[src/rtl/bird_motion.sv]
// Vertical-motion engine for the bird: gravity on a divided tick, timed lift after a flap, floor impact.
// Optional: define BIRD_CEILING_CRASH_EN to make a rising tick at the top row a crash instead of a clamp.
module bird_motion #(
    parameter int ROWS       = 16,
    parameter int TICK_DIV   = 25000000,
    parameter int RISE_TICKS = 2,
    parameter int START_ROW  = 8
) (
    input  logic                      clk,
    input  logic                      reset,
    input  logic                      enable,
    input  logic                      flap,
    output logic [$clog2(ROWS)-1:0]   bird_row,
    output logic [ROWS-1:0]           bird_onehot,
    output logic                      crashed,
    output logic                      tick
);

    localparam int ROW_W  = $clog2(ROWS);
    localparam int CNT_W  = $clog2(TICK_DIV);
    localparam int RISE_W = $clog2(RISE_TICKS + 1);

    localparam logic [ROW_W-1:0]  ROW_START = ROW_W'(START_ROW);
    localparam logic [ROW_W-1:0]  ROW_TOP   = ROW_W'(ROWS - 1);
    localparam logic [CNT_W-1:0]  CNT_LAST  = CNT_W'(TICK_DIV - 1);
    localparam logic [RISE_W-1:0] RISE_LOAD = RISE_W'(RISE_TICKS);

    typedef enum logic [1:0] {IDLE, FALL, RISE, CRASH} state_t;

    state_t             state_q, state_d;
    logic [ROW_W-1:0]   row_d;
    logic [CNT_W-1:0]   cnt_q, cnt_d;
    logic [RISE_W-1:0]  rise_q, rise_d;
    logic               tick_d;
    logic               tick_due;

    assign tick_due = (cnt_q == CNT_LAST);

    always_comb begin
        // NOTE: every signal gets a default before any branch so no path leaves it unassigned (no latch).
        state_d = state_q;
        row_d   = bird_row;
        cnt_d   = cnt_q;
        rise_d  = rise_q;
        tick_d  = 1'b0;

        if (!enable) begin
            state_d = IDLE;
            row_d   = ROW_START;
            cnt_d   = '0;
            rise_d  = '0;
        end else begin
            case (state_q)
                IDLE: begin
                    state_d = FALL;
                    row_d   = ROW_START;
                    cnt_d   = '0;
                    rise_d  = '0;
                end
                FALL, RISE: begin
                    if (flap) begin
                        // A flap restarts the tick period, so a coincident tick neither moves nor pulses.
                        state_d = RISE;
                        rise_d  = RISE_LOAD;
                        cnt_d   = '0;
                    end else if (tick_due) begin
                        cnt_d  = '0;
                        tick_d = 1'b1;
                        if (state_q == FALL) begin
                            if (bird_row == '0) begin
                                state_d = CRASH;
                            end else begin
                                row_d = bird_row - ROW_W'(1);
                            end
                        end else begin
`ifdef BIRD_CEILING_CRASH_EN
                            if (bird_row == ROW_TOP) begin
                                state_d = CRASH;
                                rise_d  = '0;
                            end else begin
                                row_d  = bird_row + ROW_W'(1);
                                rise_d = rise_q - RISE_W'(1);
                                if (rise_q == RISE_W'(1)) state_d = FALL;
                            end
`else
                            if (bird_row != ROW_TOP) row_d = bird_row + ROW_W'(1);
                            rise_d = rise_q - RISE_W'(1);
                            if (rise_q == RISE_W'(1)) state_d = FALL;
`endif
                        end
                    end else begin
                        cnt_d = cnt_q + CNT_W'(1);
                    end
                end
                CRASH: begin
                    cnt_d  = '0;
                    rise_d = '0;
                end
                default: begin
                    state_d = IDLE;
                    row_d   = ROW_START;
                    cnt_d   = '0;
                    rise_d  = '0;
                end
            endcase
        end
    end

    always_ff @(posedge clk or posedge reset) begin
        if (reset) begin
            state_q     <= IDLE;
            bird_row    <= ROW_START;
            bird_onehot <= ROWS'(1) << ROW_START;
            crashed     <= 1'b0;
            tick        <= 1'b0;
            cnt_q       <= '0;
            rise_q      <= '0;
        end else begin
            // NOTE: non-blocking so every register samples the pre-edge values computed above.
            state_q     <= state_d;
            bird_row    <= row_d;
            bird_onehot <= ROWS'(1) << row_d;
            crashed     <= (state_d == CRASH);
            tick        <= tick_d;
            cnt_q       <= cnt_d;
            rise_q      <= rise_d;
        end
    end

endmodule

[config.mk]
export PLATFORM = ihp-sg13g2
export DESIGN_NAME = bird_motion
export DESIGN_NICKNAME = d
export VERILOG_FILES = /design/src/rtl/bird_motion.sv
export SDC_FILE = /design/constraint.sdc
export NUM_CORES = 1
export LEC_CHECK = 0
export ABC_AREA = 0
export BUFFER_PORTS_ARGS = -buffer_cell sg13g2_buf_4
export CORE_ASPECT_RATIO = 0.5
export CORE_MARGIN = 20
export CORE_UTILIZATION = 58
export CTS_CLUSTER_DIAMETER = 50
export DETAILED_ROUTE_END_ITERATION = 12
export PLACE_DENSITY = 0.86
export SYNTH_ARGS = -nofsm -noshare
export SYNTH_HDL_FRONTEND = slang
export SYNTH_SLANG_ARGS = --single-unit
export TNS_END_PERCENT = 100
[constraint.sdc]
create_clock -name clk -period 1.9 [get_ports clk]
set_input_delay 0.38 -clock clk [delete_from_list [all_inputs] [get_ports clk]]
set_output_delay 0.38 -clock clk [all_outputs]
set_load 0.01 [all_outputs]
==> results.py, run 1 <==
metrics = {
    "power": {
        "power.leakage_nw": 149,
        "combPwrFrac_pct": 4.0,
        "power_density_mw_per_mm2": 378,
        "vdd_ir_drop_max_uv": 3460,
        "swShare_pct": 14.5,
        "power_frac_clock_pct": 20.9,
        "p_sw_mw": 0.281,
        "power.internal_mw": 1.66,
        "p_seq_share_pct": 75.1,
    },
    "floorplanning": {
        "die-area_mm2": 0.0169,
        "num_rows": 15,
        "die-width_um": 165,
        "die_y_um": 102,
        "tapcell.inserted": 0,
        "core_area_mm2": 0.00705,
        "initial_core_util_pct": 64.2,
        "io_pins": 26,
    },
    "clocking": {
        "cts_sinks": 51,
        "hold_buffers": 0,
        "root_buffer": "buf_4",
        "clk_path_buf_depth": 2,
        "cts_buffers": 9,
        "clk_pin_slew_ns": 0.05,
        "cts_tree": "done",
        "clkLatencyLatePin_ns": 0.23,
        "htree_num_levels": 3,
    },
    "cells_and_area": {
        "fin_cells": 313,
        "fin_area_mm2": 0.00515,
        "area_growth_pct": 13.7,
        "drive_gt1_share_pct": 14.4,
        "fin_nets": 314,
        "n_antenna_cell": 0,
    },
    "grt": {
        "grt-ovfl-total": 0,
        "grt_pass1_vias": 2056,
        "antenna_found_initial": 0,
        "track_usage_pct": 6.43,
        "grt_max_degree": 9,
        "grt_pass1_wl_mm": 12.6,
    },
    "timing": {
        "fin_ws_ns": 0.170,
        "setup_tns_ns": 0,
        "fin_crit_sh_pct": 91.1,
        "slew_viol_final": 0,
        "clock.fmax_mhz": 578,
        "fin_crit_ns": 1.73,
        "hold_violations": 0,
        "slew-limit-headroom_pct": 86.2,
        "drv_fanout": 0,
        "worstMarginPinSlew_ns": 0.346,
        "final-setup-viol-count": 0,
        "finClkSkew_ns": 0.00448,
    },
    "place": {
        "dp.cells": 296,
        "dpl.hpwl_mm": 5.78,
        "placed_area_mm2": 0.00496,
        "preCtsSetupSlack_ns": 0.00315,
        "portBuffers": 25,
        "globalplace.congestion": 0.479,
    },
    "synth": {
        "yosysUniqueCellTypes": 33,
        "synth_common_cells": "51 x dfrbpq_1, 37 x nor2_1, 18 x nor4_1",
        "ys_ff_latch": 51,
        "seq_area_frac_synth_pct": 55.2,
        "ys.flop_type": "dfrbpq_1",
        "synth_area_leaders": "dfrbpq_1 55%, nor2_1 5.9%, nor4_1 4.3%, xor2_1 4.2%, xnor2_1 3.8%",
        "synthCells": 258,
        "avgSynthCellArea_um2": 17.5,
        "syn_area_mm2": 0.00453,
        "synth_area_leader_cell": "dfrbpq_1",
        "synth.net_count": 262,
        "yosysMostFrequentCell": "dfrbpq_1",
        "synth_warnings": 1,
        "synth_top_area_share_pct": 55.2,
    },
    "min_path": {
        "hp-class": "reg2reg",
    },
    "drt": {
        "wire_per_inst_um": 24.0,
        "route.vias.total": 2047,
        "first_pass_iters": 4,
        "vias_per_cell": 6.54,
        "wl_mm": 7.52,
        "ant_nets": 0,
        "post-route-drc-count": 0,
        "drt_iter0_drc": 211,
    },
    "run": {
        "maxCapViolCount": 0,
    },
    "run_status": {
        "outcome": "finished, final reports clean",
    },
    "critical_path": {
        "crit_fanout": 8,
        "critPathTopFamily": "simple AND/OR/NAND/NOR gates",
        "crit_required_ns": 1.96,
        "path_cells": "or3_1 > nor4_1 > buf_1 > and3_2 > a21oi_1 > nand3_1 > buf_2 > inv_2 > nor4_1",
        "crit_buf_inv": 3,
        "r2r_setup_slack_ns": 0.17,
        "cpPeakStageDelay_ns": 0.24,
        "path_common_cell": "nor4_1",
        "crit_path_start_kind": "flop",
        "arrival_ns": 1.79,
        "endpoint_kind": "flop",
        "worst-setup-path-type": "reg2reg",
        "slowest_stage": "dfrbpq_1",
    },
}
[worst reg2reg max path, delay by kind of cell (launching register included)]
| kind | cells | stage delay [ns] |
|---|---|---|
| AO/OA/AOI/OAI | 1 | 0.09 |
| buffers and inverters | 3 | 0.37 |
| flip-flops | 1 | 0.24 |
| AND/OR/NAND/NOR | 5 | 0.86 |
[flip-flops by register name (all words and copies together) (netlist names)]
signal and flops:
cnt_q 25, bird_onehot 16, bird_row 4, rise_q 2, state_q 2, crashed 1
tick 1
[per-stage QoR]
| stage | total power, mW | util, % | hold WS, ns |
|---|---|---|---|
| after global routing | 1.99 | 73.0 | 0.318 |
| after CTS | 1.96 | 72.6 | 0.308 |
| after detailed placement | 1.55 | 70.3 | 0.307 |
| final | 1.94 | 73.0 | 0.318 |
| after floorplan | 1.53 | - | 0.283 |
| after global placement | 1.55 | 70.3 | 0.294 |
[power by group through the flow]
stage	logic (mW)	clock network (mW)	registers, mW
final	0.0776	0.407	1.46
after global placement	0.0728	0	1.48
after global routing	0.0858	0.451	1.46
after detailed placement	0.0755	0	1.48
after floorplan	0.0525	0	1.48
after CTS	0.0767	0.421	1.46
[final cells by class]
class                           count  area [um2]
Clock buffer                        9         131
Clock inverter                      5        27.2
Fill cell                         295        1900
Inverter                           17        99.8
Multi-Input combinational cell    180        1830
Sequential cell                    51        2500
Timing Repair Buffer               51         562
[kinds of logic (layout without fill, tap and decap cells)]
family / count (synthesis) / count (layout) / share of synthesized area, %
AND/OR/NAND/NOR: 130 / 130 / 26.5
flip-flops: 51 / 51 / 55.2
buffers and inverters: 27 / 82 / 4.41
XOR/XNOR: 25 / 25 / 8.02
AO/OA/AOI/OAI: 24 / 24 / 5.49
multiplexers: 1 / 1 / 0.401
[what timing repair did]
action,CTS,global route
setup buffers,0,3
endpoints found under the setup margin,0,16
resized for setup,0,4
[final timing paths]
check,startpoint,to,cells past startpoint
setup reg to reg,cnt_q[15],bird_onehot[9],9
hold / removal,cnt_q[0],cnt_q[0],1
max in group asynchronous,reset,cnt_q[17],4
hold reg to reg,cnt_q[0],cnt_q[0],1
setup / recovery,cnt_q[15],bird_onehot[9],9
min in group asynchronous,reset,bird_onehot[15],2
[cells in the final DEF, fill, tap and decap left out, types with 2 or more instances in the layout]
cell and count:
inv_1 20, a21o_1 2, nor2_1 37, dfrbpq_1 51, or4_1 2, o21ai_1 11
nand3b_1 2, nand2_1 12, a221oi_1 3, nand3_1 17, buf_4 34, xor2_1 13
xnor2_1 12, nor4_1 18, nand4_1 11, buf_1 20, nor2b_1 9, or3_1 3
a21oi_1 4, a22oi_1 4, nand2b_1 3, buf_2 6, nor3_1 8, and2_1 2
[metal layers]
layer / track usage, % / vias to the layer above / wire [um]
Metal3: 9.68 / 81 / 3030
Metal5: 0 / - / 8
Metal2: 16.8 / 914 / 4130
Metal4: 0 / 3 / 350
Metal1: - / 1049 / -
No activity file was read; power rests on OpenSTA's default activity.
==> run 2: changes to the inputs <==
--- a/config.mk
+++ b/config.mk
@@ -10,6 +10,7 @@
 export CORE_ASPECT_RATIO = 0.5
 export CORE_MARGIN = 20
 export CORE_UTILIZATION = 58
+export CTS_BUF_LIST = sg13g2_buf_16
 export CTS_CLUSTER_DIAMETER = 50
 export DETAILED_ROUTE_END_ITERATION = 12
 export PLACE_DENSITY = 0.86
==> results.py, run 2 (same netlist as run 1, synthesis figures left out) <==
metrics = {
    "clocking": {
        "clk_pin_slew_ns": 0.02,
        "htree_num_levels": 3,
        "root_buffer": "buf_16",
        "cts_tree": "done",
        "hold_buffers": 0,
        "cts_sinks": 51,
        "clkLatencyLatePin_ns": 0.16,
        "clk_path_buf_depth": 2,
        "cts_buffers": 9,
    },
    "place": {
        "placed_area_mm2": 0.00496,
        "portBuffers": 25,
        "dpl.hpwl_mm": 5.78,
        "dp.cells": 296,
        "globalplace.congestion": 0.479,
    },
    "drt": {
        "first_pass_iters": 4,
        "route.vias.total": 2129,
        "vias_per_cell": 6.78,
        "ant_nets": 0,
        "drt_iter0_drc": 134,
        "post-route-drc-count": 0,
        "wire_per_inst_um": 26.5,
        "wl_mm": 8.31,
    },
    "timing": {
        "hold_violations": 0,
        "worstMarginPinSlew_ns": 0.358,
        "drv_fanout": 0,
        "final-setup-viol-count": 0,
        "slew-limit-headroom_pct": 85.7,
        "clock.fmax_mhz": 555,
        "fin_crit_sh_pct": 94.8,
        "setup_tns_ns": 0,
        "fin_crit_ns": 1.80,
        "finClkSkew_ns": 0.00185,
        "slew_viol_final": 0,
    },
    "power": {
        "total_power_mw": 2.56,
        "vdd_ir_drop_max_uv": 8530,
        "power.leakage_nw": 143,
        "power_density_mw_per_mm2": 469,
    },
    "cells_and_area": {
        "final_common_cell": "dfrbpq_1",
        "drive_gt1_share_pct": 14.6,
        "n_antenna_cell": 0,
        "fin_cells": 314,
        "area_growth_pct": 20.4,
        "fin_nets": 315,
        "fin_area_mm2": 0.00545,
        "nFillCells": 258,
        "top_regs": "cnt_q: 25 flops, bird_onehot: 16 flops, bird_row: 4 flops",
        "layout_common_cells": "51 x dfrbpq_1, 37 x nor2_1, 25 x buf_4, 22 x buf_1, 20 x inv_1",
        "largest_register": "cnt_q",
        "largest_reg_flops": 25,
    },
    "floorplanning": {
        "die-area_mm2": 0.0169,
        "io_pins": 26,
        "die_y_um": 102,
        "num_rows": 15,
        "core_area_mm2": 0.00705,
        "tapcell.inserted": 0,
        "initial_core_util_pct": 64.2,
        "die-width_um": 165,
    },
    "critical_path": {
        "crit_fanout": 6,
        "endpoint_kind": "flop",
        "timing.rr.start": "cnt_q[8]",
        "startpoint": "cnt_q[8]",
        "arrival_ns": 1.80,
        "slowest_stage": "dfrbpq_1",
        "timing.rr.end": "bird_onehot[10]",
        "path_common_cell": "buf_2",
        "crit_required_ns": 1.90,
        "endpoint": "bird_onehot[10]",
        "cpPeakStageDelay_ns": 0.23,
        "path_cells": "or4_1 > nor4_2 > buf_2 > nand4_1 > buf_1 > a221oi_1 > buf_2 > nand3_1 > nor4_1",
        "crit_path_start_kind": "flop",
        "r2r_setup_slack_ns": 0.1,
        "worst-setup-path-type": "reg2reg",
        "ff2ff_path_depth": 9,
    },
    "grt": {
        "grt-ovfl-total": 0,
        "grt_max_degree": 9,
        "grt_pass1_vias": 2113,
        "track_usage_pct": 6.91,
        "grt_pass1_wl_mm": 13.3,
        "antenna_found_initial": 0,
    },
    "min_path": {
        "holdPathStages": 1,
        "hp-class": "reg2reg",
    },
    "run_status": {
        "outcome": "finished, final reports clean",
    },
    "run": {
        "maxCapViolCount": 0,
    },
}
-- run 2: cell types whose count changed in the layout (fill, tap and decap cells not counted), sizes merged --
cell,delta
buf,+1
-- run 2: where the power goes --
part	internal, mW	total (mW)	switching, mW
clock network	0.696	1.01	0.314
registers	1.46	1.47	0.00432
logic	0.0245	0.0784	0.0538
total	2.18	2.56	0.372
-- run 2: critical path, delay by kind of cell, from the launching register on --
family | cells | cell delay (ns)
and+or+nand+nor | 5 | 0.87
buffers and inverters | 3 | 0.38
DFF | 1 | 0.23
AOI/OAI and AO/OA | 1 | 0.14
-- run 2: area by class of cell --
| class | count | area, um2 | area share [%] |
|---|---|---|---|
| Sequential cell | 51 | 2500 | 45.8 |
| Clock buffer | 9 | 408 | 7.49 |
| Clock inverter | 5 | 27.2 | 0.499 |
| Inverter | 17 | 99.8 | 1.83 |
| Timing Repair Buffer | 52 | 568 | 10.4 |
| Multi-Input combinational cell | 180 | 1850 | 33.9 |
-- run 2: stage by stage --
stage / setup slack (ns) / hold WS, ns / util [%]
finish: 0.0997 / 0.317 / 77.3
global route: -0.00854 / 0.331 / 77.3
CTS: 0.00706 / 0.314 / 76.5
detailed placement: 0.00315 / 0.307 / 70.3
global placement: 0.0834 / 0.294 / 70.3
floorplan: 0.330 / 0.283 / -
-- run 2: metal layers --
layer | vias to the layer above | global-route usage (%) | share of wire, % | routed length [um]
Metal5 | - | 0 | 0 | 0
Metal4 | 0 | 0.372 | 5.7 | 470
Metal3 | 88 | 10.0 | 39 | 3230
Metal2 | 988 | 18.2 | 55 | 4610
Metal1 | 1053 | - | - | -
-- run 2: what timing repair did --
action                     in CTS  in global routing
setup endpoints to repair       2                 17
pin swaps                       0                  3
gates resized for setup         1                  3
setup buffers                   0                  4
-- run 2: worst min-delay path by stage --
stage                  start       end  slack (ns)
floorplan           cnt_q[0]  cnt_q[0]        0.28
global placement    cnt_q[0]  cnt_q[0]        0.29
detailed placement  cnt_q[0]  cnt_q[0]        0.31
CTS                 cnt_q[0]  cnt_q[0]        0.31
global route        cnt_q[0]  cnt_q[0]        0.33
finish              cnt_q[0]  cnt_q[0]        0.32
==> run 3: changes to the inputs <==
--- a/config.mk
+++ b/config.mk
@@ -5,15 +5,14 @@
 export SDC_FILE = /design/constraint.sdc
 export NUM_CORES = 1
 export LEC_CHECK = 0
-export ABC_AREA = 0
+export ABC_AREA = 1
 export BUFFER_PORTS_ARGS = -buffer_cell sg13g2_buf_4
-export CORE_ASPECT_RATIO = 0.5
 export CORE_MARGIN = 20
 export CORE_UTILIZATION = 58
 export CTS_BUF_LIST = sg13g2_buf_16
 export CTS_CLUSTER_DIAMETER = 50
 export DETAILED_ROUTE_END_ITERATION = 12
-export PLACE_DENSITY = 0.86
+export PLACE_DENSITY = 0.87
 export SYNTH_ARGS = -nofsm -noshare
 export SYNTH_HDL_FRONTEND = slang
 export SYNTH_SLANG_ARGS = --single-unit
==> results.py, run 3 <==
metrics = {
    "run_status": {
        "outcome": "finished, final reports clean",
    },
    "place": {
        "preCtsSetupSlack_ns": 0.0993,
        "portBuffers": 25,
        "dpl.hpwl_mm": 5.29,
        "globalplace.congestion": 0.472,
        "placed_area_mm2": 0.00479,
    },
    "floorplanning": {
        "num_rows": 22,
        "io_pins": 26,
        "die-area_mm2": 0.0160,
        "die_y_um": 126,
        "core_area_mm2": 0.00715,
        "tapcell.inserted": 0,
        "die-width_um": 126,
        "initial_core_util_pct": 60.5,
    },
    "drt": {
        "ant_nets": 0,
        "drt_iter0_drc": 94,
        "post-route-drc-count": 0,
        "first_pass_iters": 4,
        "route.vias.total": 1998,
        "vias_per_cell": 5.86,
        "wire_per_inst_um": 21.1,
        "wl_mm": 7.19,
    },
    "timing": {
        "fin_ws_ns": 0.141,
        "fin_crit_ns": 1.76,
        "setup_tns_ns": 0,
        "drv_fanout": 0,
        "final-setup-viol-count": 0,
        "clock.fmax_mhz": 568,
        "fin_crit_sh_pct": 92.6,
        "hold_violations": 0,
        "slew_viol_final": 0,
        "finClkSkew_ns": 0.00302,
        "hold_ws_ns": 0.277,
        "worstMarginPinSlew_ns": 0.271,
        "slew-limit-headroom_pct": 89.2,
    },
    "synth": {
        "synth_top_area_share_pct": 57.8,
        "yosysMostFrequentCell": "nor2_1",
        "seq_area_frac_synth_pct": 57.8,
        "synth_area_leaders": "dfrbpq_1 58%, nor2_1 9.1%, inv_1 5.5%, nand2_1 5.4%, nor3_1 4.8%",
        "synthCells": 279,
        "synth_warnings": 1,
        "synth.net_count": 283,
        "yosysUniqueCellTypes": 22,
        "ys_ff_latch": 51,
        "synth_area_leader_cell": "dfrbpq_1",
        "synth_common_cells": "54 x nor2_1, 51 x dfrbpq_1, 44 x inv_1",
        "syn_area_mm2": 0.00432,
        "ys.flop_type": "dfrbpq_1",
        "avgSynthCellArea_um2": 15.5,
    },
    "clocking": {
        "clk_path_buf_depth": 2,
        "cts_buffers": 9,
        "clkLatencyLatePin_ns": 0.16,
        "clk_pin_slew_ns": 0.02,
        "root_buffer": "buf_16",
        "htree_num_levels": 3,
        "cts_tree": "done",
        "cts_sinks": 51,
    },
    "grt": {
        "antenna_found_initial": 0,
        "track_usage_pct": 6.53,
        "grt_max_degree": 9,
        "grt_pass1_wl_mm": 11.6,
        "grt-ovfl-total": 0,
        "grt_pass1_vias": 1980,
    },
    "power": {
        "power_density_mw_per_mm2": 485,
        "vdd_ir_drop_max_uv": 3300,
        "power.leakage_nw": 155,
    },
    "cells_and_area": {
        "nFillCells": 288,
        "layout_common_cells": "54 x nor2_1, 51 x dfrbpq_1, 49 x inv_1, 30 x nand2_1, 27 x buf_4",
        "final_common_cell": "nor2_1",
        "area_growth_pct": 22.9,
        "top_regs": "cnt_q: 25 flops, bird_onehot: 16 flops, bird_row: 4 flops",
        "fin_nets": 342,
        "largest_register": "cnt_q",
        "n_antenna_cell": 0,
        "drive_gt1_share_pct": 15.0,
        "largest_reg_flops": 25,
        "fin_area_mm2": 0.00531,
    },
    "min_path": {
        "hp-class": "reg2reg",
    },
    "run": {
        "maxCapViolCount": 0,
    },
    "critical_path": {
        "endpoint_kind": "flop",
        "crit_required_ns": 1.94,
        "worst-setup-path-type": "reg2reg",
        "crit_path_start_kind": "flop",
        "r2r_setup_slack_ns": 0.14,
        "crit_fanout": 4,
        "arrival_ns": 1.80,
    },
}
==> run 3: final timing paths <==
| kind | from | endpoint | depth (start not counted) |
|---|---|---|---|
| worst min register to register | cnt_q[0] | cnt_q[0] | 1 |
| worst max register to register | cnt_q[0] | cnt_q[24] | 12 |
| max in group asynchronous | reset | cnt_q[20] | 4 |
| worst min-delay path | cnt_q[0] | cnt_q[0] | 1 |
| worst max-delay path | cnt_q[0] | cnt_q[24] | 12 |
| min in group asynchronous | reset | bird_onehot[9] | 2 |
==> run 3: critical path, stage by stage, from the launching register on <==
cell,delay [ns]
dfrbpq_1,0.20
nand2_2,0.07
nor3_2,0.12
nand4_1,0.21
nor3_2,0.19
nand3_1,0.18
nor3_2,0.15
nand3_1,0.11
buf_4,0.10
nor3_2,0.12
nand2_1,0.09
nand2_1,0.05
a21oi_1,0.05
==> run 3: cells by family after synthesis <==
kind of cell	Yosys count	share of synthesized area (%)
buffers and inverters	48	6.26
AO/OA/AOI/OAI	20	4.24
XOR/XNOR	1	0.336
flip-flops	51	57.8
AND/OR/NAND/NOR	159	31.3
==> run 3: where the power goes <==
group	total (mW)	internal (mW)	switching, mW
combinational	0.0975	0.0328	0.0647
sequential	1.49	1.48	0.00929
clock	0.992	0.695	0.297
total	2.58	2.21	0.371
==> run 3: per-layer routing <==
layer / global-route usage [%] / vias to the layer above / routed length [um]
Metal1: - / 1054 / -
Metal2: 17.3 / 889 / 3910
Metal3: 9.79 / 53 / 3030
Metal4: 0 / 2 / 233
Metal5: 0 / - / 12
==> run 3: timing repair <==
item | CTS | global route
gates resized for setup | 0 | 2
hold buffers | 0 | 0
setup endpoints to repair | 0 | 18
setup buffers | 0 | 9
==> run 3: cell type report <==
type / count / area [um2] / area share (%)
flip-flops and latches: 51 / 2500 / 47.1
multi-input cells: 180 / 1560 / 29.4
repair buffers: 51 / 570 / 10.7
clock buffers: 9 / 408 / 7.69
inverters: 45 / 247 / 4.65
clock inverters: 5 / 27.2 / 0.513
==> run 3: per-stage QoR <==
step                std cells  total power [mW]  utilization, %
floorplan                 279              1.55               -
global placement          318              1.59            67.1
detailed placement        318              1.59            67.1
CTS                       332              2.59            73.2
global route              341              2.64            74.3
finish                    341              2.58            74.3
